The PDK used here is ASAP7 with modified .lib files: the timing, capacitance and power values were changed, while the .lef, .gds and wire RC files are unchanged. All results below are for the modified .lib, and differ from what the original PDK gives.

### src/rtl/riscv_pkg.sv
// Shared definitions for the riscv core slice: timer register offsets,
// data-memory op encoding and the timer interrupt request states.
package riscv_pkg;

    // Word offsets inside the timer window (addr[3:2])
    localparam logic [1:0] TIMER_MTIME_LO    = 2'd0;
    localparam logic [1:0] TIMER_MTIME_HI    = 2'd1;
    localparam logic [1:0] TIMER_MTIMECMP_LO = 2'd2;
    localparam logic [1:0] TIMER_MTIMECMP_HI = 2'd3;

    // dmem_op encoding, shared with riscv_control
    localparam int unsigned DMEM_OP_STORE_BIT = 2;
    localparam logic [1:0]  DMEM_SIZE_WORD    = 2'd3;

    // Interrupt request life cycle
    typedef enum logic [1:0] {
        IDLE,
        PEND,
        SPENT
    } timer_irq_state_t;

endpackage

### src/rtl/riscv_timer_prescaler.sv
// Divides the core clock down to the mtime increment rate.
// tick is high for one cycle every PRESCALE cycles (every cycle when
// PRESCALE = 1); clear restarts the count from zero.
module riscv_timer_prescaler #(
    parameter int unsigned PRESCALE = 1
) (
    input  logic clk,
    input  logic rst,
    input  logic clear,
    output logic tick
);

    localparam logic [15:0] LAST = 16'(PRESCALE - 1);

    logic [15:0] count;

    assign tick = (count == LAST);

    // Count 0..PRESCALE-1, restart on wrap or on an explicit clear
    always_ff @(posedge clk) begin
        if (rst || clear) begin
            count <= '0;
        end else if (tick) begin
            count <= '0;
        end else begin
            count <= count + 16'd1;
        end
    end

endmodule

### src/rtl/riscv_timer.sv
// Machine timer: 64-bit mtime/mtimecmp mapped at BASE_ADDR..BASE_ADDR+0xC,
// raising timer_irq when mtime >= mtimecmp and holding it until the control
// stage samples it (imem_data_ready high).
// Optional build macro RISCV_TIMER_SNAPSHOT_EN: a load of mtime_lo latches
// the upper half into a shadow that a later mtime_hi load returns.
module riscv_timer
    import riscv_pkg::*;
#(
    parameter logic [31:0] BASE_ADDR = 32'hC000,
    parameter int unsigned PRESCALE  = 1
) (
    input  logic        clk,
    input  logic        rst,
    input  logic        dmem_en,
    input  logic [2:0]  dmem_op,
    input  logic [31:0] addr,
    input  logic [31:0] wdata,
    output logic [31:0] rdata,
    output logic        rdata_valid,
    input  logic        imem_data_ready,
    output logic        timer_irq,
    output logic [63:0] mtime
);

    logic [63:0]      mtimecmp;
    logic             tick;
    logic             window;
    logic             hit;
    logic             is_store;
    logic [1:0]       sel;
    logic             wr_mtime_lo;
    logic             wr_mtime_hi;
    logic             wr_cmp_lo;
    logic             wr_cmp_hi;
    logic             cmp_write;
    logic             match;
    logic [31:0]      rd_mux;
    timer_irq_state_t state;
    logic             rearmed;

    assign window   = dmem_en && (addr[31:4] == BASE_ADDR[31:4]);
    assign hit      = window && (addr[1:0] == 2'b00) && (dmem_op[1:0] == DMEM_SIZE_WORD);
    assign is_store = dmem_op[DMEM_OP_STORE_BIT];
    assign sel      = addr[3:2];

    assign wr_mtime_lo = hit && is_store && (sel == TIMER_MTIME_LO);
    assign wr_mtime_hi = hit && is_store && (sel == TIMER_MTIME_HI);
    assign wr_cmp_lo   = hit && is_store && (sel == TIMER_MTIMECMP_LO);
    assign wr_cmp_hi   = hit && is_store && (sel == TIMER_MTIMECMP_HI);
    assign cmp_write   = wr_cmp_lo || wr_cmp_hi;

    assign match = (mtime >= mtimecmp);

    riscv_timer_prescaler #(
        .PRESCALE(PRESCALE)
    ) u_prescaler (
        .clk  (clk),
        .rst  (rst),
        .clear(wr_mtime_lo || wr_mtime_hi),
        .tick (tick)
    );

`ifdef RISCV_TIMER_SNAPSHOT_EN
    logic [31:0] mtime_hi_shadow;

    // Capture the upper half whenever the lower half is read
    always_ff @(posedge clk) begin
        if (rst) begin
            mtime_hi_shadow <= '0;
        end else if (hit && !is_store && (sel == TIMER_MTIME_LO)) begin
            mtime_hi_shadow <= mtime[63:32];
        end
    end
`endif

    // Select the register addressed by a load
    always_comb begin
        rd_mux = '0;
        case (sel)
            TIMER_MTIME_LO:    rd_mux = mtime[31:0];
`ifdef RISCV_TIMER_SNAPSHOT_EN
            TIMER_MTIME_HI:    rd_mux = mtime_hi_shadow;
`else
            TIMER_MTIME_HI:    rd_mux = mtime[63:32];
`endif
            TIMER_MTIMECMP_LO: rd_mux = mtimecmp[31:0];
            TIMER_MTIMECMP_HI: rd_mux = mtimecmp[63:32];
            default:           rd_mux = '0;
        endcase
    end

    // mtime: a store to either half suppresses that cycle's increment
    always_ff @(posedge clk) begin
        if (rst) begin
            mtime <= '0;
        end else if (wr_mtime_lo) begin
            mtime[31:0] <= wdata;
        end else if (wr_mtime_hi) begin
            mtime[63:32] <= wdata;
        end else if (tick) begin
            mtime <= mtime + 64'd1;
        end
    end

    // mtimecmp halves written independently
    always_ff @(posedge clk) begin
        if (rst) begin
            mtimecmp <= '1;
        end else if (wr_cmp_lo) begin
            mtimecmp[31:0] <= wdata;
        end else if (wr_cmp_hi) begin
            mtimecmp[63:32] <= wdata;
        end
    end

    // Load response: any load inside the window answers, illegal ones with 0
    always_ff @(posedge clk) begin
        if (rst) begin
            rdata       <= '0;
            rdata_valid <= 1'b0;
        end else if (window && !is_store) begin
            rdata       <= hit ? rd_mux : '0;
            rdata_valid <= 1'b1;
        end else begin
            rdata       <= '0;
            rdata_valid <= 1'b0;
        end
    end

    // Request FSM; rearmed records an mtimecmp write seen while PEND, so the
    // request returns to IDLE instead of SPENT once it has been taken
    always_ff @(posedge clk) begin
        if (rst) begin
            state     <= IDLE;
            rearmed   <= 1'b0;
            timer_irq <= 1'b0;
        end else begin
            case (state)
                IDLE: begin
                    if (!cmp_write && match) begin
                        state     <= PEND;
                        timer_irq <= 1'b1;
                    end
                end
                PEND: begin
                    if (timer_irq && imem_data_ready) begin
                        timer_irq <= 1'b0;
                        rearmed   <= 1'b0;
                        state     <= (rearmed || cmp_write) ? IDLE : SPENT;
                    end else if (cmp_write) begin
                        rearmed <= 1'b1;
                    end
                end
                SPENT: begin
                    if (cmp_write) begin
                        state <= IDLE;
                    end
                end
                default: begin
                    state     <= IDLE;
                    rearmed   <= 1'b0;
                    timer_irq <= 1'b0;
                end
            endcase
        end
    end

endmodule
### config.mk
export PLATFORM = asap7
export DESIGN_NAME = riscv_timer
export DESIGN_NICKNAME = d
export VERILOG_FILES = /design/src/rtl/riscv_pkg.sv /design/src/rtl/riscv_timer_prescaler.sv /design/src/rtl/riscv_timer.sv
export SDC_FILE = /design/constraint.sdc
export NUM_CORES = 1
export LEC_CHECK = 0
export ABC_CLOCK_PERIOD_IN_PS = 680
export BUFFER_PORTS_ARGS = -buffer_cell BUFx2_ASAP7_75t_R
export CORE_ASPECT_RATIO = 0.75
export CORE_MARGIN = 1.5
export CORE_UTILIZATION = 35
export CORNER = WC
export CTS_CLUSTER_SIZE = 30
export DETAILED_ROUTE_END_ITERATION = 8
export GPL_ROUTABILITY_DRIVEN = 0
export GPL_TIMING_DRIVEN = 0
export HOLD_SLACK_MARGIN = 6.0
export PLACE_DENSITY = 0.6
export SKIP_CTS_REPAIR_TIMING = 1
export SKIP_LAST_GASP = 1
export SLEW_MARGIN = 30
export SYNTH_ARGS = -nofsm -noshare
export SYNTH_HDL_FRONTEND = slang
export SYNTH_SLANG_ARGS = --single-unit
export TNS_END_PERCENT = 1
export WC_NLDM_LIB_FILES = /design/modified/asap7sc7p5t_AO_RVT_SS_nldm_211120.lib /design/modified/asap7sc7p5t_INVBUF_RVT_SS_nldm_220122.lib /design/modified/asap7sc7p5t_OA_RVT_SS_nldm_211120.lib /design/modified/asap7sc7p5t_SIMPLE_RVT_SS_nldm_211120.lib /design/modified/asap7sc7p5t_SEQ_RVT_SS_nldm_220123.lib
### constraint.sdc
# times in ps, capacitances in fF
create_clock -name clk -period 680 [get_ports clk]
set_input_delay 68 -clock clk [delete_from_list [all_inputs] [get_ports clk]]
set_output_delay 68 -clock clk [all_outputs]
set_load 1 [all_outputs]
### asap7_excerpts/config.mk
# Excerpt of asap7/config.mk
# A value set with ?= is a default, which the design's own settings replace.
export DONT_USE_CELLS          = *x1p*_ASAP7* *xp*_ASAP7*
export DONT_USE_CELLS          += SDF* ICG*
export MIN_ROUTING_LAYER       ?= M2
export MIN_CLK_ROUTING_LAYER   ?= M4
export MAX_ROUTING_LAYER       ?= M7
### asap7_excerpts/tech.lef
# Excerpt of asap7/lef/asap7_tech_1x_201209.lef
LAYER M2
  TYPE ROUTING ;
  DIRECTION HORIZONTAL ;
  WIDTH 0.018 ;
  PITCH 0.045 0.036 ;
END M2
LAYER M3
  TYPE ROUTING ;
  DIRECTION VERTICAL ;
  PITCH 0.036 ;
  WIDTH 0.018 ;
END M3
LAYER M4
  TYPE ROUTING ;
  DIRECTION HORIZONTAL ;
  PITCH 0.048 ;
  WIDTH 0.024 ;
END M4
LAYER M5
  TYPE ROUTING ;
  DIRECTION VERTICAL ;
  PITCH 0.048 ;
  WIDTH 0.024 ;
END M5
LAYER M6
  TYPE ROUTING ;
  DIRECTION HORIZONTAL ;
  PITCH 0.064 ;
  WIDTH 0.032 ;
END M6
LAYER M7
  TYPE ROUTING ;
  DIRECTION VERTICAL ;
  PITCH 0.064 ;
  WIDTH 0.032 ;
  TYPE ROUTING ;
  DIRECTION VERTICAL ;
END M7
# Excerpt of asap7/lef/asap7sc7p5t_28_R_1x_220121a.lef
SITE asap7sc7p5t
  CLASS CORE ;
  SIZE 0.054 BY 0.270 ;
END asap7sc7p5t
### asap7_excerpts/setRC.tcl
# Excerpt of asap7/setRC.tcl
# kohm/um and fF/um, for estimates until the routed wires are extracted.
set_layer_rc -layer M2 -resistance 4.62311E-02 -capacitance 1.84542E-01
set_layer_rc -layer M3 -resistance 3.63251E-02 -capacitance 1.53955E-01
set_layer_rc -layer M4 -resistance 2.03083E-02 -capacitance 1.89434E-01
set_layer_rc -layer M5 -resistance 1.93005E-02 -capacitance 1.71593E-01
set_layer_rc -layer M6 -resistance 1.18619E-02 -capacitance 1.76146E-01
set_layer_rc -layer M7 -resistance 1.25311E-02 -capacitance 1.47030E-01
set_wire_rc -signal -resistance 3.23151E-02 -capacitance 1.73323E-01
set_wire_rc -clock -resistance 5.13971E-02 -capacitance 1.44549E-01
### asap7_excerpts/modified/cells.lib
/* Modified .lib (not the original ASAP7 values) */
/* Excerpt of the modified library that the flow read. Cells: for some kinds of gate, the type with
   the most instances after synthesis of the first run. It also covers part of the worst setup path
   after synthesis of the first run. Some of that path's arcs have their delay table, with only the
   index points near the path's slews and loads. Of an arc's conditions, only those that set its
   delay on the path are kept. The other tables are samples, cut to their first index points. All
   files have the units and conditions of the first. Everything else is left out. */
/* /design/modified/asap7sc7p5t_AO_RVT_SS_nldm_211120.lib (modified) */
library (asap7sc7p5t_AO_RVT_SS_nldm_211120) {
  delay_model : table_lookup;
  capacitive_load_unit (1,ff);
  leakage_power_unit : "1pW";
  time_unit : "1ps";
  voltage_unit : "1V";
  nom_voltage : 0.63;
  lu_table_template (delay_template_7x7_x1) {
    variable_1 : input_net_transition;
    variable_2 : total_output_net_capacitance;
  }
  power_lut_template (power_template_7x7_x1) {
    variable_1 : input_transition_time;
    variable_2 : total_output_net_capacitance;
  }
  cell (AO21x1_ASAP7_75t_R) {
    area : 0.08748;
    leakage_power () {
      value : 1531.75;
    }
    pin (Y) {
      direction : output;
      function : "(A1 * A2) + (B)";
      internal_power () {
        related_pin : "B";
        when : "(!A1 * !A2)";
        rise_power (power_template_7x7_x1) {
          index_1 ("5, 10");
          index_2 ("0.72, 1.44");
          values ( \
            "0.0891728, 0.0920981", \
            "0.0865898, 0.0896282" \
          );
        }
      }
    }
    pin (A1) {
      direction : input;
      capacitance : 0.637987;
    }
    pin (A2) {
      direction : input;
      capacitance : 0.655032;
    }
    pin (B) {
      direction : input;
      capacitance : 0.656135;
    }
  }
  cell (AO32x1_ASAP7_75t_R) {
    area : 0.11664;
    pin (Y) {
      direction : output;
      function : "(A1 * A2 * A3) + (B1 * B2)";
      timing () {
        related_pin : "B2";
        timing_sense : positive_unate;
        timing_type : combinational;
        when : "(A1 * A2 * !A3 * B1)";
        cell_rise (delay_template_7x7_x1) {
          index_1 ("5, 10, 20, 40");
          index_2 ("0.72, 1.44");
          values ( \
            "32.7367, 38.8593", \
            "34.0335, 40.1448", \
            "36.5192, 42.6376", \
            "41.5006, 47.6278" \
          );
        }
      }
    }
    pin (A1) {
      direction : input;
      capacitance : 0.579053;
    }
    pin (A2) {
      direction : input;
      capacitance : 0.474739;
    }
    pin (A3) {
      direction : input;
      capacitance : 0.534631;
    }
    pin (B1) {
      direction : input;
      capacitance : 0.515086;
    }
    pin (B2) {
      direction : input;
      capacitance : 0.462637;
    }
  }
}
/* /design/modified/asap7sc7p5t_INVBUF_RVT_SS_nldm_220122.lib (modified) */
library (asap7sc7p5t_INVBUF_RVT_SS_nldm_211120) {
  lu_table_template (delay_template_7x7_x1) {
    variable_1 : input_net_transition;
    variable_2 : total_output_net_capacitance;
  }
  cell (BUFx2_ASAP7_75t_R) {
    area : 0.0729;
    leakage_power () {
      value : 1942.48;
    }
    pin (Y) {
      direction : output;
      function : "A";
    }
    pin (A) {
      direction : input;
      capacitance : 0.582475;
    }
  }
  cell (BUFx6f_ASAP7_75t_R) {
    area : 0.1458;
    pin (Y) {
      direction : output;
      function : "A";
      timing () {
        related_pin : "A";
        timing_sense : positive_unate;
        timing_type : combinational;
        cell_fall (delay_template_7x7_x1) {
          index_1 ("10, 20, 40, 80");
          index_2 ("2.88, 5.76, 11.52, 23.04");
          values ( \
            "32.1629, 36.3767, 43.468, 56.1741", \
            "36.5864, 40.8845, 48.0544, 60.7483", \
            "45.3248, 49.6522, 56.7845, 69.4331", \
            "58.1923, 62.8451, 70.403, 83.3432" \
          );
        }
      }
    }
    pin (A) {
      direction : input;
      capacitance : 1.28713;
    }
  }
  cell (INVx1_ASAP7_75t_R) {
    area : 0.04374;
    leakage_power () {
      value : 608.156;
    }
    pin (Y) {
      direction : output;
      function : "!A";
      timing () {
        related_pin : "A";
        timing_sense : negative_unate;
        timing_type : combinational;
        cell_rise (delay_template_7x7_x1) {
          index_1 ("5, 10");
          index_2 ("0.72, 1.44");
          values ( \
            "9.04179, 13.3072", \
            "10.652, 14.9468" \
          );
        }
      }
    }
    pin (A) {
      direction : input;
      capacitance : 0.873937;
    }
  }
}
/* /design/modified/asap7sc7p5t_OA_RVT_SS_nldm_211120.lib (modified) */
library (asap7sc7p5t_OA_RVT_SS_nldm_211120) {
  lu_table_template (delay_template_7x7_x1) {
    variable_1 : input_net_transition;
    variable_2 : total_output_net_capacitance;
  }
  cell (OA211x2_ASAP7_75t_R) {
    area : 0.11664;
    leakage_power () {
      value : 2514.09;
    }
    pin (Y) {
      direction : output;
      function : "(A1 * B * C) + (A2 * B * C)";
      timing () {
        related_pin : "A1";
        timing_sense : positive_unate;
        timing_type : combinational;
        cell_rise (delay_template_7x7_x1) {
          index_1 ("5, 10, 20");
          index_2 ("1.44, 2.88");
          values ( \
            "45.779, 53.6737", \
            "47.4579, 55.3332", \
            "51.0411, 58.9393" \
          );
        }
      }
    }
    pin (A1) {
      direction : input;
      capacitance : 0.50682;
    }
    pin (A2) {
      direction : input;
      capacitance : 0.539171;
    }
    pin (B) {
      direction : input;
      capacitance : 0.408735;
    }
    pin (C) {
      direction : input;
      capacitance : 0.420175;
    }
  }
}
/* /design/modified/asap7sc7p5t_SIMPLE_RVT_SS_nldm_211120.lib (modified) */
library (asap7sc7p5t_SIMPLE_RVT_SS_nldm_211120) {
  lu_table_template (delay_template_7x7_x1) {
    variable_1 : input_net_transition;
    variable_2 : total_output_net_capacitance;
  }
  power_lut_template (power_template_7x7_x1) {
    variable_1 : input_transition_time;
    variable_2 : total_output_net_capacitance;
  }
  cell (AND2x2_ASAP7_75t_R) {
    area : 0.08748;
    leakage_power () {
      value : 2145.54;
    }
    pin (Y) {
      direction : output;
      function : "(A * B)";
      timing () {
        related_pin : "A";
        timing_sense : positive_unate;
        timing_type : combinational;
        cell_rise (delay_template_7x7_x1) {
          index_1 ("5, 10, 20");
          index_2 ("1.44, 2.88, 5.76");
          values ( \
            "28.3316, 34.0124, 44.018", \
            "29.7593, 35.4373, 45.4499", \
            "32.3821, 38.0424, 48.0519" \
          );
        }
      }
    }
    pin (A) {
      direction : input;
      capacitance : 0.487771;
    }
    pin (B) {
      direction : input;
      capacitance : 0.534523;
    }
  }
  cell (MAJx2_ASAP7_75t_R) {
    area : 0.13122;
    leakage_power () {
      value : 4009.07;
    }
    pin (Y) {
      direction : output;
      function : "(A * B) + (A * C) + (B * C)";
      timing () {
        related_pin : "A";
        timing_sense : positive_unate;
        timing_type : combinational;
        cell_rise (delay_template_7x7_x1) {
          index_1 ("5, 10");
          index_2 ("1.44, 2.88, 5.76");
          values ( \
            "32.0271, 37.9755, 48.2764", \
            "33.5678, 39.4996, 49.813" \
          );
        }
      }
    }
    pin (A) {
      direction : input;
      capacitance : 0.856055;
    }
    pin (B) {
      direction : input;
      capacitance : 1.61119;
    }
    pin (C) {
      direction : input;
      capacitance : 1.35924;
    }
  }
  cell (NAND2x1_ASAP7_75t_R) {
    area : 0.08748;
    leakage_power () {
      value : 1519.65;
    }
    pin (Y) {
      direction : output;
      function : "(!A) + (!B)";
      timing () {
        related_pin : "A";
        timing_sense : negative_unate;
        timing_type : combinational;
        cell_rise (delay_template_7x7_x1) {
          index_1 ("5, 10");
          index_2 ("0.72, 1.44, 2.88");
          values ( \
            "11.3222, 14.9123, 21.9412", \
            "12.5658, 16.1867, 23.2448" \
          );
        }
      }
      internal_power () {
        related_pin : "B";
        rise_power (power_template_7x7_x1) {
          index_1 ("5, 10");
          index_2 ("0.72, 1.44, 2.88");
          values ( \
            "0.108384, 0.111774, 0.11424", \
            "0.103932, 0.108177, 0.111117" \
          );
        }
      }
    }
    pin (A) {
      direction : input;
      capacitance : 1.04514;
    }
    pin (B) {
      direction : input;
      capacitance : 1.04462;
    }
  }
  cell (NOR2x1_ASAP7_75t_R) {
    area : 0.08748;
    leakage_power () {
      value : 1095.55;
    }
    pin (Y) {
      direction : output;
      function : "(!A * !B)";
      timing () {
        related_pin : "B";
        timing_sense : negative_unate;
        timing_type : combinational;
        cell_rise (delay_template_7x7_x1) {
          index_1 ("20, 40");
          index_2 ("0.72, 1.44, 2.88, 5.76");
          values ( \
            "20.1468, 25.9215, 37.3577, 59.7718", \
            "25.0017, 32.7715, 45.0916, 67.4855" \
          );
        }
      }
    }
    pin (A) {
      direction : input;
      capacitance : 1.12825;
    }
    pin (B) {
      direction : input;
      capacitance : 1.14678;
    }
  }
  cell (OR2x2_ASAP7_75t_R) {
    area : 0.08748;
    leakage_power () {
      value : 2906.03;
    }
    pin (Y) {
      direction : output;
      function : "(A) + (B)";
    }
    pin (A) {
      direction : input;
      capacitance : 0.619675;
    }
    pin (B) {
      direction : input;
      capacitance : 0.637736;
    }
  }
  cell (OR3x1_ASAP7_75t_R) {
    area : 0.08748;
    pin (Y) {
      direction : output;
      function : "(A) + (B) + (C)";
      timing () {
        related_pin : "B";
        timing_sense : positive_unate;
        timing_type : combinational;
        cell_fall (delay_template_7x7_x1) {
          index_1 ("20, 40, 80");
          index_2 ("0.72, 1.44");
          values ( \
            "32.846, 36.8204", \
            "35.9797, 39.9646", \
            "41.3788, 45.5238" \
          );
        }
      }
      timing () {
        related_pin : "C";
        timing_sense : positive_unate;
        timing_type : combinational;
        cell_fall (delay_template_7x7_x1) {
          index_1 ("20, 40");
          index_2 ("1.44, 2.88");
          values ( \
            "37.3038, 43.8042", \
            "39.9426, 46.4209" \
          );
        }
      }
    }
    pin (A) {
      direction : input;
      capacitance : 0.719424;
    }
    pin (B) {
      direction : input;
      capacitance : 0.669283;
    }
    pin (C) {
      direction : input;
      capacitance : 0.669965;
    }
  }
  cell (OR4x1_ASAP7_75t_R) {
    area : 0.10206;
    pin (Y) {
      direction : output;
      function : "(A) + (B) + (C) + (D)";
      timing () {
        related_pin : "C";
        timing_sense : positive_unate;
        timing_type : combinational;
        cell_fall (delay_template_7x7_x1) {
          index_1 ("20, 40, 80");
          index_2 ("0.72, 1.44, 2.88");
          values ( \
            "42.2644, 46.8055, 54.0764", \
            "44.7536, 49.2911, 56.5706", \
            "49.3662, 53.9784, 61.2995" \
          );
        }
      }
    }
    pin (A) {
      direction : input;
      capacitance : 0.725724;
    }
    pin (B) {
      direction : input;
      capacitance : 0.667943;
    }
    pin (C) {
      direction : input;
      capacitance : 0.662667;
    }
    pin (D) {
      direction : input;
      capacitance : 0.687679;
    }
  }
  cell (XNOR2x2_ASAP7_75t_R) {
    area : 0.16038;
    leakage_power () {
      value : 4755.94;
    }
    pin (Y) {
      direction : output;
      function : "(A * B) + (!A * !B)";
      timing () {
        related_pin : "A";
        timing_sense : positive_unate;
        timing_type : combinational;
        when : "B";
        cell_rise (delay_template_7x7_x1) {
          index_1 ("5, 10, 20");
          index_2 ("1.44, 2.88, 5.76");
          values ( \
            "31.5814, 37.4097, 47.4801", \
            "32.892, 38.7224, 48.7938", \
            "35.4752, 41.2949, 51.3694" \
          );
        }
      }
    }
    pin (A) {
      direction : input;
      capacitance : 1.03752;
    }
    pin (B) {
      direction : input;
      capacitance : 0.98761;
    }
  }
}
/* /design/modified/asap7sc7p5t_SEQ_RVT_SS_nldm_220123.lib (modified) */
library (asap7sc7p5t_SEQ_RVT_SS_nldm_220123) {
  lu_table_template (delay_template_7x7) {
    variable_1 : input_net_transition;
    variable_2 : total_output_net_capacitance;
  }
  power_lut_template (passive_power_template_7x1) {
    variable_1 : input_transition_time;
  }
  cell (DFFHQNx1_ASAP7_75t_R) {
    area : 0.2916;
    leakage_power () {
      value : 4281.61;
    }
    pin (QN) {
      direction : output;
      function : "IQN";
      timing () {
        related_pin : "CLK";
        timing_sense : non_unate;
        timing_type : rising_edge;
        cell_fall (delay_template_7x7) {
          index_1 ("5, 10");
          index_2 ("0.72, 1.44, 2.88");
          values ( \
            "91.6946, 102.744, 120.138", \
            "94.1057, 105.15, 122.561" \
          );
        }
      }
    }
    pin (CLK) {
      direction : input;
      capacitance : 0.580629;
      internal_power () {
        when : "(!D * !QN)";
        fall_power (passive_power_template_7x1) {
          index_1 ("5, 10, 20");
          values ( \
            "0.293346, 0.291979, 0.289316" \
          );
        }
      }
    }
    pin (D) {
      direction : input;
      capacitance : 0.682144;
    }
    ff (IQN,IQNN) {
      clocked_on : "CLK";
      next_state : "!D";
    }
  }
}
The following results are with the modified .lib, not the original.
## Use of the excerpt's cells after synthesis of the first run

Instances and area:

| cell type | count | area (um2) |
|---|---|---|
| DFFHQNx1 | 181 | 52.780 |
| AO21x1 | 169 | 14.784 |
| INVx1 | 162 | 7.086 |
| NAND2x1 | 145 | 12.685 |
| OA211x2 | 102 | 11.897 |
| BUFx2 | 91 | 6.634 |
| OR2x2 | 87 | 7.611 |
| OR4x1 | 47 | 4.797 |
| OR3x1 | 44 | 3.849 |
| XNOR2x2 | 42 | 6.736 |
| AND2x2 | 39 | 3.412 |
| NOR2x1 | 34 | 2.974 |
| AO32x1 | 22 | 2.566 |
| MAJx2 | 7 | 0.919 |
| BUFx6f | 3 | 0.437 |
| other types (23) | 259 | 31.070 |
| all cells | 1434 | 170.236 |

## Slew, load and delay along the worst setup path after synthesis of the first run

OpenSTA, ideal clock, no wires.

| start of the path | value |
|---|---|
| kind | register to register |
| launch clock arrival | 0.0 ps |

Arcs:

| cell type | pins | edge in and out | input transition (ps) | load capacitance (fF) | cell delay (ps) |
|---|---|---|---|---|---|
| DFFHQNx1 | CLK to QN | rise to fall | 0.0 | 1.29 | 98.0 |
| BUFx6f | A to Y | fall to fall | 50.6 | 5.91 | 53.3 |
| OR3x1 | C to Y | fall to fall | 23.5 | 1.99 | 40.3 |
| OR4x1 | D to Y | fall to fall | 23.9 | 5.06 | 64.4 |
| OR4x1 | C to Y | fall to fall | 47.1 | 1.29 | 49.2 |
| BUFx6f | A to Y | fall to fall | 21.6 | 8.29 | 44.8 |
| OR3x1 | B to Y | fall to fall | 26.9 | 1.29 | 37.1 |
| BUFx6f | A to Y | fall to fall | 18.1 | 6.97 | 41.5 |
| OR4x1 | D to Y | fall to fall | 24.1 | 2.78 | 54.8 |
| NOR2x1 | B to Y | fall to rise | 32.0 | 1.73 | 32.5 |
| AO22x1 | B1 to Y | rise to rise | 52.6 | 0.46 | 38.6 |
| AO32x1 | B2 to Y | rise to rise | 19.7 | 0.68 | 36.1 |

| at the end point | value |
|---|---|
| data arrival time | 590.3 ps |
| required time | 640.1 ps |
| slack | 49.8 ps |

The following results are with the modified .lib, not the original.
==> key figures, run 1 <==
STA
  • Slew HR: 40.9%
  • Slew Viols, Final: 0
  • Final setup fails: 0
  • Max Clock Freq: 1.48 GHz
  • Minimum clock period: 674 ps
  • Slack of the critical path: 6.22 ps
  • Clock Skew: 21.7 ps
  • RSZ-0062 raised after global routing: yes
  • Final hold violations: 0
  • Crit share post-route: 99.1%
  • Worst Hold Margin: 8.47 ps
  • Slew @ Worst Pin: 189 ps

Routing
  • DR vias: 15.7k
  • Final wirelength: 6050 µm
  • Drt pass-1 iters: 4
  • Remaining antenna violation count: 0
  • DRC viols: 0
  • Via density: 8.26
  • Iter 0 DRT Violations: 409
  • Routed len/inst: 3.17 µm

Critical path
  • CP max FO: 7
  • CP Cell Sequence: BUFx6f, OR3x1, OR4x2, BUFx2, OR3x1, OR3x1, OR5x1, OR5x1, XNOR2x2, OA211x2
  • Worst Path Arrival: 806 ps
  • CP Capture Type: flop
  • Most used cell, CP: OR3x1
  • Worst setup path class: flop to flop
  • Max stage delay on crit path: 114 ps
  • Type of origin of the critical path: flop
  • Max stage delay cell, worst path: DFFHQNx1
  • Worst path required time: 812 ps

GRT
  • Total track usage: 10.9%
  • Largest net degree at the start of global routing: 20
  • Number of global-route vias before repair: 13.0k
  • First-pass GRT wire length: 8180 µm
  • Grt ovf: 0

Clock tree
  • Clk buf depth: 2
  • Clock buffer count from CTS: 17
  • # clock sinks: 181
  • Clock-pin slew on the worst setup and hold paths: 35 ps
  • TritonCTS clock tree: built
  • Root Driver: BUFx8
  • Worst-skew pair later-pin latency: 173 ps
  • CTS H-tree depth: 4

Placement
  • DP Area: 187 µm²
  • DP HPWL: 4520 µm
  • Post-Place Cells: 1776
  • PortBufs: 166
  • Dpl ws: -21.7 ps

Power and ir drop
  • Peak supply drop: 0.00195 V
  • LEAKAGE: 3410 nW
  • Total power: 0.494 mW
  • PD cells: 2430 nW/µm²

Die
  • Starting Density: 35.4%
  • FP Rows: 70
  • Die Height: 22.1 µm
  • I/O pin count: 169
  • Die area: 629 µm²
  • Core area: 481 µm²
  • Horiz. Die Dim: 28.5 µm

Finish
  • Nets: 1787
  • Post-route cell area: 203 µm²
  • Finished Layout Cells: 1905
  • Area growth syn-to-layout: 19.5%
  • Number of diodes: 0
  • Share of cells above drive strength 1: 43.0%

Logic synthesis
  • Syn_nets: 1505
  • Sequential element share of the synthesized area: 31.0%
  • Fraction of registers with async set/reset: 0%
  • Cells after synthesis: 1434
  • Post-synth cell types: 38
  • Most used flip-flop cell after synthesis: DFFHQNx1
  • Post-Syn Area: 170 µm²
  • Avg Cell Area, Syn: 0.119 µm²
  • Warnings from Yosys: 1
  • FF+latch count, synth: 181

Run status
  • Status: completed

Flow run
  • Max capacitance violation total: 0

Worst hold path
  • HP Class: input port to flop
## worst paths after layout
kind         cells past startpoint                             from  slack (ps)                         endpoint
max                             10            mtime[5]$_SDFFE_PP0P_           6           mtime[38]$_SDFFE_PP0P_
min                              4                        wdata[15]           8        mtimecmp[47]$_SDFFE_PP1P_
max reg2reg                     10            mtime[5]$_SDFFE_PP0P_           6           mtime[38]$_SDFFE_PP0P_
min reg2reg                      2  u_prescaler.count[9]$_SDFF_PP0_         123  u_prescaler.count[9]$_SDFF_PP0_
## per-stage QoR
stage	util, %	setup TNS, ps
floorplan	-	0
global placement	39.0	-371
detailed placement	39.0	-284
CTS	40.8	-632
global route	42.3	-5.25
finish	42.3	0
## routing by layer
metal | global-route usage, % | routed length (µm) | share of wire [%] | vias up
M6 | 0.0197 | 6 | 0.099 | 2
M3 | 19.6 | 2600 | 43 | 1475
M4 | 5.63 | 1010 | 17 | 212
M7 | 0.0901 | 5 | 0.083 | -
M1 | - | - | - | 5597
M5 | 2.86 | 196 | 3.2 | 8
M2 | 25.7 | 2230 | 37 | 8446
## kinds of logic (layout without fill, tap and decap cells)
| kind of cell | Yosys count | count (layout) | share of synthesized area, % |
|---|---|---|---|
| compound gates | 457 | 457 | 29.1 |
| xor+xnor | 52 | 52 | 4.95 |
| fa+ha+maj | 7 | 7 | 0.540 |
| buf+inv | 266 | 561 | 8.81 |
| flops | 181 | 181 | 31.0 |
| simple gates | 471 | 471 | 25.6 |
## layout make-up
class	count	area, µm²
Multi-Input combinational cell	987	102
Buffer	103	7.98
Timing Repair Buffer	263	19.2
Clock inverter	15	3.43
Fill cell	2478	277
Inverter	163	7.14
Sequential cell	181	52.8
Clock buffer	17	5.31
Tap cell	176	5.13
## synthesized netlist by cell type, types with 16 or more instances
| cell | number | area (µm²) |
|---|---|---|
| AOI22x1 | 16 | 2.33 |
| XNOR2x2 | 42 | 6.74 |
| INVx1 | 162 | 7.09 |
| OR2x2 | 87 | 7.61 |
| OR5x1 | 19 | 2.22 |
| DFFHQNx1 | 181 | 52.8 |
| OAI21x1 | 26 | 3.03 |
| AND2x2 | 39 | 3.41 |
| AO22x1 | 29 | 3.81 |
| OA21x2 | 53 | 5.41 |
| AND3x1 | 25 | 2.19 |
| AO32x1 | 22 | 2.57 |
| OA211x2 | 102 | 11.9 |
| BUFx2 | 91 | 6.63 |
| OR4x1 | 47 | 4.80 |
| AO221x1 | 17 | 2.48 |
| AO21x1 | 169 | 14.8 |
| OR3x1 | 44 | 3.85 |
| NOR2x1 | 34 | 2.97 |
| NAND2x1 | 145 | 12.7 |
## power by group
part | switching (mW) | total, mW | internal, mW
sequential | 0.000326 | 0.162 | 0.161
clock | 0.152 | 0.289 | 0.137
combinational | 0.0271 | 0.0442 | 0.0146
## critical path: cells and delay by family (launching register included)
family	cells	cell delay [ps]
AOI/OAI and AO/OA	1	45
xor gates and xnor gates	1	44
buffers and inverters	2	95
DFF	1	114
and+or+nand+nor	6	333
## sequential cells by signal, indices dropped and copies added, names as in the netlist
name               flops
state                  2
rearmed                1
u_prescaler.count     16
rdata_valid            1
timer_irq              1
mtimecmp              64
rdata                 32
mtime                 64
## cell usage in the layout, fill, tap and decap left out, drive strengths merged
cell     instances
BUF            383
DFFHQN         181
AO21           169
INV            169
NAND2          145
OA211          102
OR2             87
OA21            53
XNOR2           48
OR4             47
OR3             44
AND2            39
NOR2            34
AO22            29
OAI21           26
AND3            25
AO32            22
OR5             19
AO221           17
AOI22           16
AND4            15
AOI21           15
AND5            12
CKINVDC          9
MAJ              7
XOR2             4
NOR3             4
OA222            3
OA31             1
AO222            1
OA22             1
AOI211           1
AOI221           1
No activity file was read; power rests on OpenSTA's default activity.
==> run 2: changes to the inputs <==
--- a/config.mk
+++ b/config.mk
@@ -6,7 +6,7 @@
 export NUM_CORES = 1
 export LEC_CHECK = 0
 export ABC_CLOCK_PERIOD_IN_PS = 680
-export BUFFER_PORTS_ARGS = -buffer_cell BUFx2_ASAP7_75t_R
+export BUFFER_PORTS_ARGS = -buffer_cell BUFx4_ASAP7_75t_R
 export CORE_ASPECT_RATIO = 0.75
 export CORE_MARGIN = 1.5
 export CORE_UTILIZATION = 35
The following results are with the modified .lib, not the original.
==> key figures, run 2 (synthesis gave the netlist of run 1 again) <==
Run status
  • Status: completed

Clock tree
  • Worst-skew pair later-pin latency: 166 ps (-7 ps)
  • # clock sinks: 181 (unchanged)
  • TritonCTS clock tree: built
  • Clock-pin slew on the worst setup and hold paths: 33 ps (-2 ps)
  • Clock buffer count from CTS: 17 (unchanged)
  • Clk buf depth: 2 (unchanged)
  • CTS H-tree depth: 4 (unchanged)
  • Root Driver: BUFx8

STA
  • Final setup fails: 0 (unchanged)
  • Crit share post-route: 98.6% (-0.46 points)
  • Max Clock Freq: 1.49 GHz (+0.47%)
  • Slew @ Worst Pin: 194 ps (+5.05 ps)
  • Final hold violations: 0 (unchanged)
  • Slew HR: 39.3% (-1.6 points)
  • Minimum clock period: 671 ps (-3.14 ps)
  • Slew Viols, Final: 0 (unchanged)
  • Slack of the critical path: 9.36 ps (+3.14 ps)
  • Clock Skew: 14.1 ps (-7.60 ps)
  • Setup TNS: 0 ps (unchanged)
  • RSZ-0062 raised after global routing: yes
  • Worst Hold Margin: 9.89 ps (+1.42 ps)

Finish
  • Finished Layout Cells: 1863 (-2.2%)
  • Most frequent cells in the layout: DFFHQNx1 (181), AO21x1 (169), BUFx4 (166)
  • Commonest non-fill, non-tap cell in the layout: DFFHQNx1
  • Share of cells above drive strength 1: 41.6% (-1.4 points)
  • Area growth syn-to-layout: 19.4% (about the same)
  • Multi-input logic area: 103 µm² (about the same)
  • Top flop regs: mtime: 64 flops, mtimecmp: 64 flops, rdata: 32 flops
  • Number of diodes: 0 (unchanged)
  • Nets: 1745 (-2.4%)
  • Area occupied by registers: 52.8 µm² (unchanged)
  • Number of fill cells: 2521 (+1.7%)

Critical path
  • R2r setup slk: 9 ps (+3 ps)
  • CP max FO: 10 (+3)
  • Worst setup path class: flop to flop
  • Worst Path Arrival: 804 ps (-2 ps)
  • Type of origin of the critical path: flop
  • CP Capture Type: flop
  • Worst path required time: 814 ps (about the same)

Power and ir drop
  • Sw Ratio: 34.0% (-2.2 points)
  • LEAKAGE: 3600 nW (+5.7%)
  • Combinational share of power: 9.2% (+0.3 points)
  • Reg power frac: 33.6% (+0.9 points)
  • Clock share of power: 57.2% (-1.2 points)
  • Total power: 0.481 mW (-2.6%)
  • Net Sw Power: 0.164 mW (-8.6%)
  • Peak supply drop: 0.00203 V (+3.9%)
  • P_int: 0.314 mW (+0.72%)
  • PD cells: 2370 nW/µm² (-2.5%)

Placement
  • Dpl ws: -23.0 ps (-1.30 ps)
  • DP HPWL: 4520 µm (+0.13%)
  • Post-Place Cells: 1776 (unchanged)
  • PortBufs: 166 (unchanged)

Die
  • FP Rows: 70 (unchanged)
  • Horiz. Die Dim: 28.5 µm (unchanged)
  • I/O pin count: 169 (unchanged)
  • Die area: 629 µm² (unchanged)
  • Starting Density: 35.4% (unchanged)
  • Core area: 481 µm² (unchanged)
  • Die Height: 22.1 µm (unchanged)

Routing
  • Drt pass-1 iters: 5 (+1)
  • Iter 0 DRT Violations: 363 (-11%)
  • Routed len/inst: 3.15 µm (-0.84%)
  • Remaining antenna violation count: 0 (unchanged)
  • DRC viols: 0 (unchanged)
  • Via density: 8.26 (about the same)
  • Final wirelength: 5860 µm (-3.0%)
  • DR vias: 15.4k (-2.3%)

Worst hold path
  • HP Class: input port to flop

GRT
  • Number of global-route vias before repair: 12.9k (-1.0%)
  • Total track usage: 10.9% (-0.041 points)
  • First-pass GRT wire length: 8180 µm (about the same)
  • Grt ovf: 0 (unchanged)
  • Largest net degree at the start of global routing: 17 (-15%)

Flow run
  • Max capacitance violation total: 0 (unchanged)
-- run 2: cell types whose count changed in the layout (fill, tap and decap cells not counted), moves of 2 or more --
cell	change
BUFx4f	+2
CKINVDCx5p33	-9
INVx6	+4
BUFx2	-207
BUFx4	+166
-- run 2: area by class of cell --
cell class | count | share of cell area (%)
Sequential cell | 181 | 26.0
Tap cell | 176 | 2.52
Clock inverter | 12 | 0.552
Inverter | 163 | 3.51
Multi-Input combinational cell | 987 | 50.4
Clock buffer | 20 | 2.76
Buffer | 103 | 3.92
Timing Repair Buffer | 221 | 10.3
-- run 2: power groups by stage --
stage                     sequential, mW  combinational [mW]  clock (mW)
after global routing               0.162              0.0458       0.284
after CTS                          0.162              0.0403       0.276
after detailed placement           0.168              0.0403           0
after global placement             0.168              0.0402           0
final                              0.162              0.0445       0.275
after floorplan                    0.168              0.0195           0
-- run 2: layer usage --
layer | GRT usage, % | wire [µm] | vias up
M1 | - | - | 5517
M4 | 5.23 | 867 | 205
M6 | 0 | 6 | 0
M2 | 25.8 | 2220 | 8369
M7 | 0 | 0 | -
M3 | 19.7 | 2570 | 1290
M5 | 2.76 | 199 | 4
-- run 2: worst paths after layout --
kind                                   start                         endpoint  depth (start not counted)
max          u_prescaler.count[5]$_SDFF_PP0_           mtime[13]$_SDFFE_PP0P_                          8
min                                wdata[16]        mtimecmp[48]$_SDFFE_PP1P_                          4
max reg2reg  u_prescaler.count[5]$_SDFF_PP0_           mtime[13]$_SDFFE_PP0P_                          8
min reg2reg  u_prescaler.count[9]$_SDFF_PP0_  u_prescaler.count[9]$_SDFF_PP0_                          2
-- run 2: stage by stage --
step	util, %	instance area, µm²
after floorplan	-	170
after global placement	40.0	192
after detailed placement	40.0	192
final	42.3	203
after CTS	41.4	199
after global routing	42.3	203
-- run 2: critical path: stages (launching register included) --
cell and delay, ps:
DFFHQNx1 132, AND4x1 58, AND5x1 64, AND3x2 68, OA21x2 57, BUFx2 69, BUFx2 95, AO22x1 54
AND2x2 32
==> run 3: changes to the inputs <==
--- a/config.mk
+++ b/config.mk
@@ -5,6 +5,7 @@
 export SDC_FILE = /design/constraint.sdc
 export NUM_CORES = 1
 export LEC_CHECK = 0
+export ABC_AREA = 1
 export ABC_CLOCK_PERIOD_IN_PS = 680
 export BUFFER_PORTS_ARGS = -buffer_cell BUFx4_ASAP7_75t_R
 export CORE_ASPECT_RATIO = 0.75
@@ -16,7 +17,7 @@
 export GPL_ROUTABILITY_DRIVEN = 0
 export GPL_TIMING_DRIVEN = 0
 export HOLD_SLACK_MARGIN = 6.0
-export PLACE_DENSITY = 0.6
+export PLACE_DENSITY = 0.59
 export SKIP_CTS_REPAIR_TIMING = 1
 export SKIP_LAST_GASP = 1
 export SLEW_MARGIN = 30
The following results are with the modified .lib, not the original.
==> key figures, run 3 <==
Critical path
  • Worst flop-to-flop path startpoint: mtime[1]$_SDFFE_PP0P_
  • Max stage delay cell, worst path: DFFHQNx1
  • CP Cell Sequence: INVx4, NAND2x2, OR3x2, OR3x2, OR3x1, BUFx6f, OR3x1, INVx2, NAND2x1, NAND2x1, AOI21x1, OR3x1, AOI21x1
  • Most used cell, CP: OR3x1
  • CP max FO: 8 (-2)
  • Worst setup path class: flop to flop
  • Crit path to: mtime[40]$_SDFFE_PP0P_
  • Type of origin of the critical path: flop
  • R2r setup slk: 23 ps (+14 ps)
  • Worst path required time: 806 ps (-8 ps)
  • Max stage delay on crit path: 170 ps (+38 ps)
  • CP startpoint: mtime[1]$_SDFFE_PP0P_
  • R2R cell count: 13 (+5)
  • Critical path's top delay family: simple AND/OR/NAND/NOR gates
  • CP Buf/Inv Count: 3 (+1)
  • Worst r2r dst: mtime[40]$_SDFFE_PP0P_
  • WP depth: 13 (+5)
  • CP Capture Type: flop
  • Worst Path Arrival: 783 ps (-22 ps)

STA
  • Final hold violations: 0 (unchanged)
  • Max Clock Freq: 1.52 GHz (+2.1%)
  • Crit share post-route: 96.6% (-2.0 points)
  • Slew @ Worst Pin: 201 ps (+7.01 ps)
  • Clock Skew: 14.1 ps (-0.0584 ps)
  • Slew Viols, Final: 0 (unchanged)
  • Slew HR: 37.1% (-2.2 points)
  • Final setup fails: 0 (unchanged)
  • Setup TNS: 0 ps (unchanged)
  • Slack of the critical path: 23.2 ps (+13.8 ps)
  • Minimum clock period: 657 ps (-13.8 ps)
  • RSZ-0062 raised after global routing: no

Routing
  • Final wirelength: 6420 µm (+9.5%)
  • Remaining antenna violation count: 0 (unchanged)
  • Via density: 7.64 (-7.5%)
  • DRC viols: 0 (unchanged)
  • Drt pass-1 iters: 4 (-1)
  • Iter 0 DRT Violations: 245 (-33%)
  • DR vias: 16.3k (+6.3%)
  • Routed len/inst: 3.00 µm (-4.7%)

Clock tree
  • Clock buffer count from CTS: 17 (unchanged)
  • Root Driver: BUFx8
  • CTS H-tree depth: 4 (unchanged)
  • Clk buf depth: 2 (unchanged)
  • Clock-pin slew on the worst setup and hold paths: 30 ps (-3 ps)
  • Worst-skew pair later-pin latency: 167 ps (about the same)
  • TritonCTS clock tree: built
  • # clock sinks: 181 (unchanged)

Power and ir drop
  • PD cells: 2170 nW/µm² (-8.3%)
  • Total power: 0.479 mW (-0.44%)
  • Sw Ratio: 32.5% (-1.4 points)
  • Net Sw Power: 0.156 mW (-4.6%)
  • Peak supply drop: 0.00212 V (+4.6%)
  • LEAKAGE: 3760 nW (+4.6%)
  • Clock share of power: 55.7% (-1.5 points)
  • Reg power frac: 33.9% (+0.3 points)
  • P_int: 0.319 mW (+1.7%)
  • Combinational share of power: 10.4% (+1.2 points)

Finish
  • Most frequent cells in the layout: NAND2x1 (343), INVx1 (314), AO21x1 (190)
  • Final Core Density: 41.2% (-1.1 points)
  • Number of fill cells: 2834 (+12%)
  • Share of cells above drive strength 1: 25.6% (-16 points)
  • Commonest non-fill, non-tap cell in the layout: NAND2x1
  • Number of diodes: 0 (unchanged)
  • Nets: 2014 (+15%)
  • Area growth syn-to-layout: 16.8%
  • Post-route cell area: 221 µm² (+8.5%)
  • Top flop regs: mtime: 64 flops, mtimecmp: 64 flops, rdata: 32 flops

Logic synthesis
  • Synthesized-area fraction occupied by adder cells: 1.32% (+0.78 points)
  • Most common cell in the netlist: NAND2x1
  • Largest family of logic cells by synthesized area: simple AND/OR/NAND/NOR gates
  • Post-synthesis xor/xnor area fraction: 4.33% (-0.62 points)
  • Post-synth cell types: 36 (-5.3%)
  • Area share of the largest cell type after synthesis: 27.9% (-3.1 points)
  • Post-Syn Area: 189 µm² (+11%)
  • Syn_nets: 1790 (+19%)
  • Sequential element share of the synthesized area: 27.9% (-3.1 points)
  • Synth cell count leaders: NAND2x1 (343), INVx1 (314), AO21x1 (190), DFFHQNx1 (181), OR3x1 (120)
  • Post-synthesis simple-gate area fraction: 32.0% (+6.3 points)
  • Yosys top cell by area: DFFHQNx1
  • Warnings from Yosys: 1 (unchanged)
  • Most used flip-flop cell after synthesis: DFFHQNx1
  • Cells after synthesis: 1719 (+20%)
  • FF+latch count, synth: 181 (unchanged)
  • Avg Cell Area, Syn: 0.110 µm² (-7.4%)
  • Synth area leaders: DFFHQNx1 (28%), NAND2x1 (16%), AO21x1 (8.8%)
  • Complex-gate fraction of the synthesized area: 22.5% (-6.6 points)
  • Fraction of registers with async set/reset: 0% (unchanged)

GRT
  • Grt ovf: 0 (unchanged)
  • First-pass GRT wire length: 8920 µm (+9.1%)
  • Number of global-route vias before repair: 14.0k (+8.6%)
  • Total track usage: 10.9% (-0.041 points)
  • Largest net degree at the start of global routing: 17 (unchanged)

Placement
  • DP HPWL: 5020 µm (+11%)
  • Dpl ws: 36.6 ps (+59.7 ps)
  • PortBufs: 165 (-0.60%)
  • DP Area: 211 µm² (+9.8%)

Die
  • Core area: 535 µm² (+11%)
  • Die Height: 23.1 µm (+4.6%)
  • Horiz. Die Dim: 29.8 µm (+4.8%)
  • Starting Density: 35.3% (-0.11 points)
  • FP Rows: 74 (+5.7%)
  • I/O pin count: 169 (unchanged)
  • Die area: 690 µm² (+9.6%)

Worst hold path
  • HP Class: input port to flop

Run status
  • Status: completed

Flow run
  • Max capacitance violation total: 0 (unchanged)
## run 3: logic make-up (layout without fill, tap and decap cells)
logic type	Yosys count	after routing
buf+inv	418	654
compound gates	408	408
xor+xnor	51	51
fa+ha+maj	19	19
flops	181	181
simple gates	642	642
## run 3: per-stage QoR
step                      hold WS [ps]  instances
final                             12.3       2141
after global routing              7.88       2141
after CTS                        -59.5       2101
after detailed placement           121       2070
after global placement             122       2070
after floorplan                   73.8       1719
## run 3: how the worst min path moves through the flow
stage / start / end / slack, ps / cells after the start
4_1_cts: dmem_op[2] / rdata_valid$_SDFF_PP0_ / -60 / 3
2_1_floorplan: dmem_op[2] / rdata_valid$_SDFF_PP0_ / 74 / 2
5_1_grt: wdata[12] / mtimecmp[44]$_SDFFE_PP1P_ / 8 / 4
6_report: addr[2] / rdata[26]$_SDFF_PP0_ / 12 / 4
3_5_place_dp: dmem_op[2] / rdata_valid$_SDFF_PP0_ / 121 / 3
3_3_place_gp: dmem_op[2] / rdata_valid$_SDFF_PP0_ / 122 / 3
## run 3: final cells by class
class | count | area [µm²] | area share, %
tap | 186 | 5.42 | 2.46
sequential | 181 | 52.8 | 23.9
clock inverter | 7 | 0.554 | 0.251
multi-input combinational | 1120 | 114 | 51.5
inverter | 334 | 15.0 | 6.81
timing repair buffer | 205 | 19.8 | 8.96
buffer | 84 | 7.58 | 3.44
clock buffer | 24 | 5.95 | 2.70
## run 3: worst reg2reg max path: stages, from the launching register on
cell      delay, ps
DFFHQNx1        170
INVx4            36
NAND2x2          16
OR3x2            44
OR3x2            48
OR3x1            37
BUFx6f           45
OR3x1            67
INVx2            30
NAND2x1          27
NAND2x1          21
AOI21x1          20
OR3x1            39
AOI21x1          19
## run 3: power groups by stage
stage	clock [mW]	combinational, mW	sequential, mW
final	0.267	0.0498	0.162
after global routing	0.277	0.0513	0.162
after CTS	0.268	0.0466	0.162
after detailed placement	0	0.0465	0.168
after global placement	0	0.0463	0.168
after floorplan	0	0.0262	0.168
## run 3: per-layer routing
layer,wire [µm],part of all wire [%],track usage (%)
M2,2480,39,26.1
M3,2870,45,20.4
M4,912,14,4.65
M5,162,2.5,1.90
M6,0,0,0
M7,0,0,0
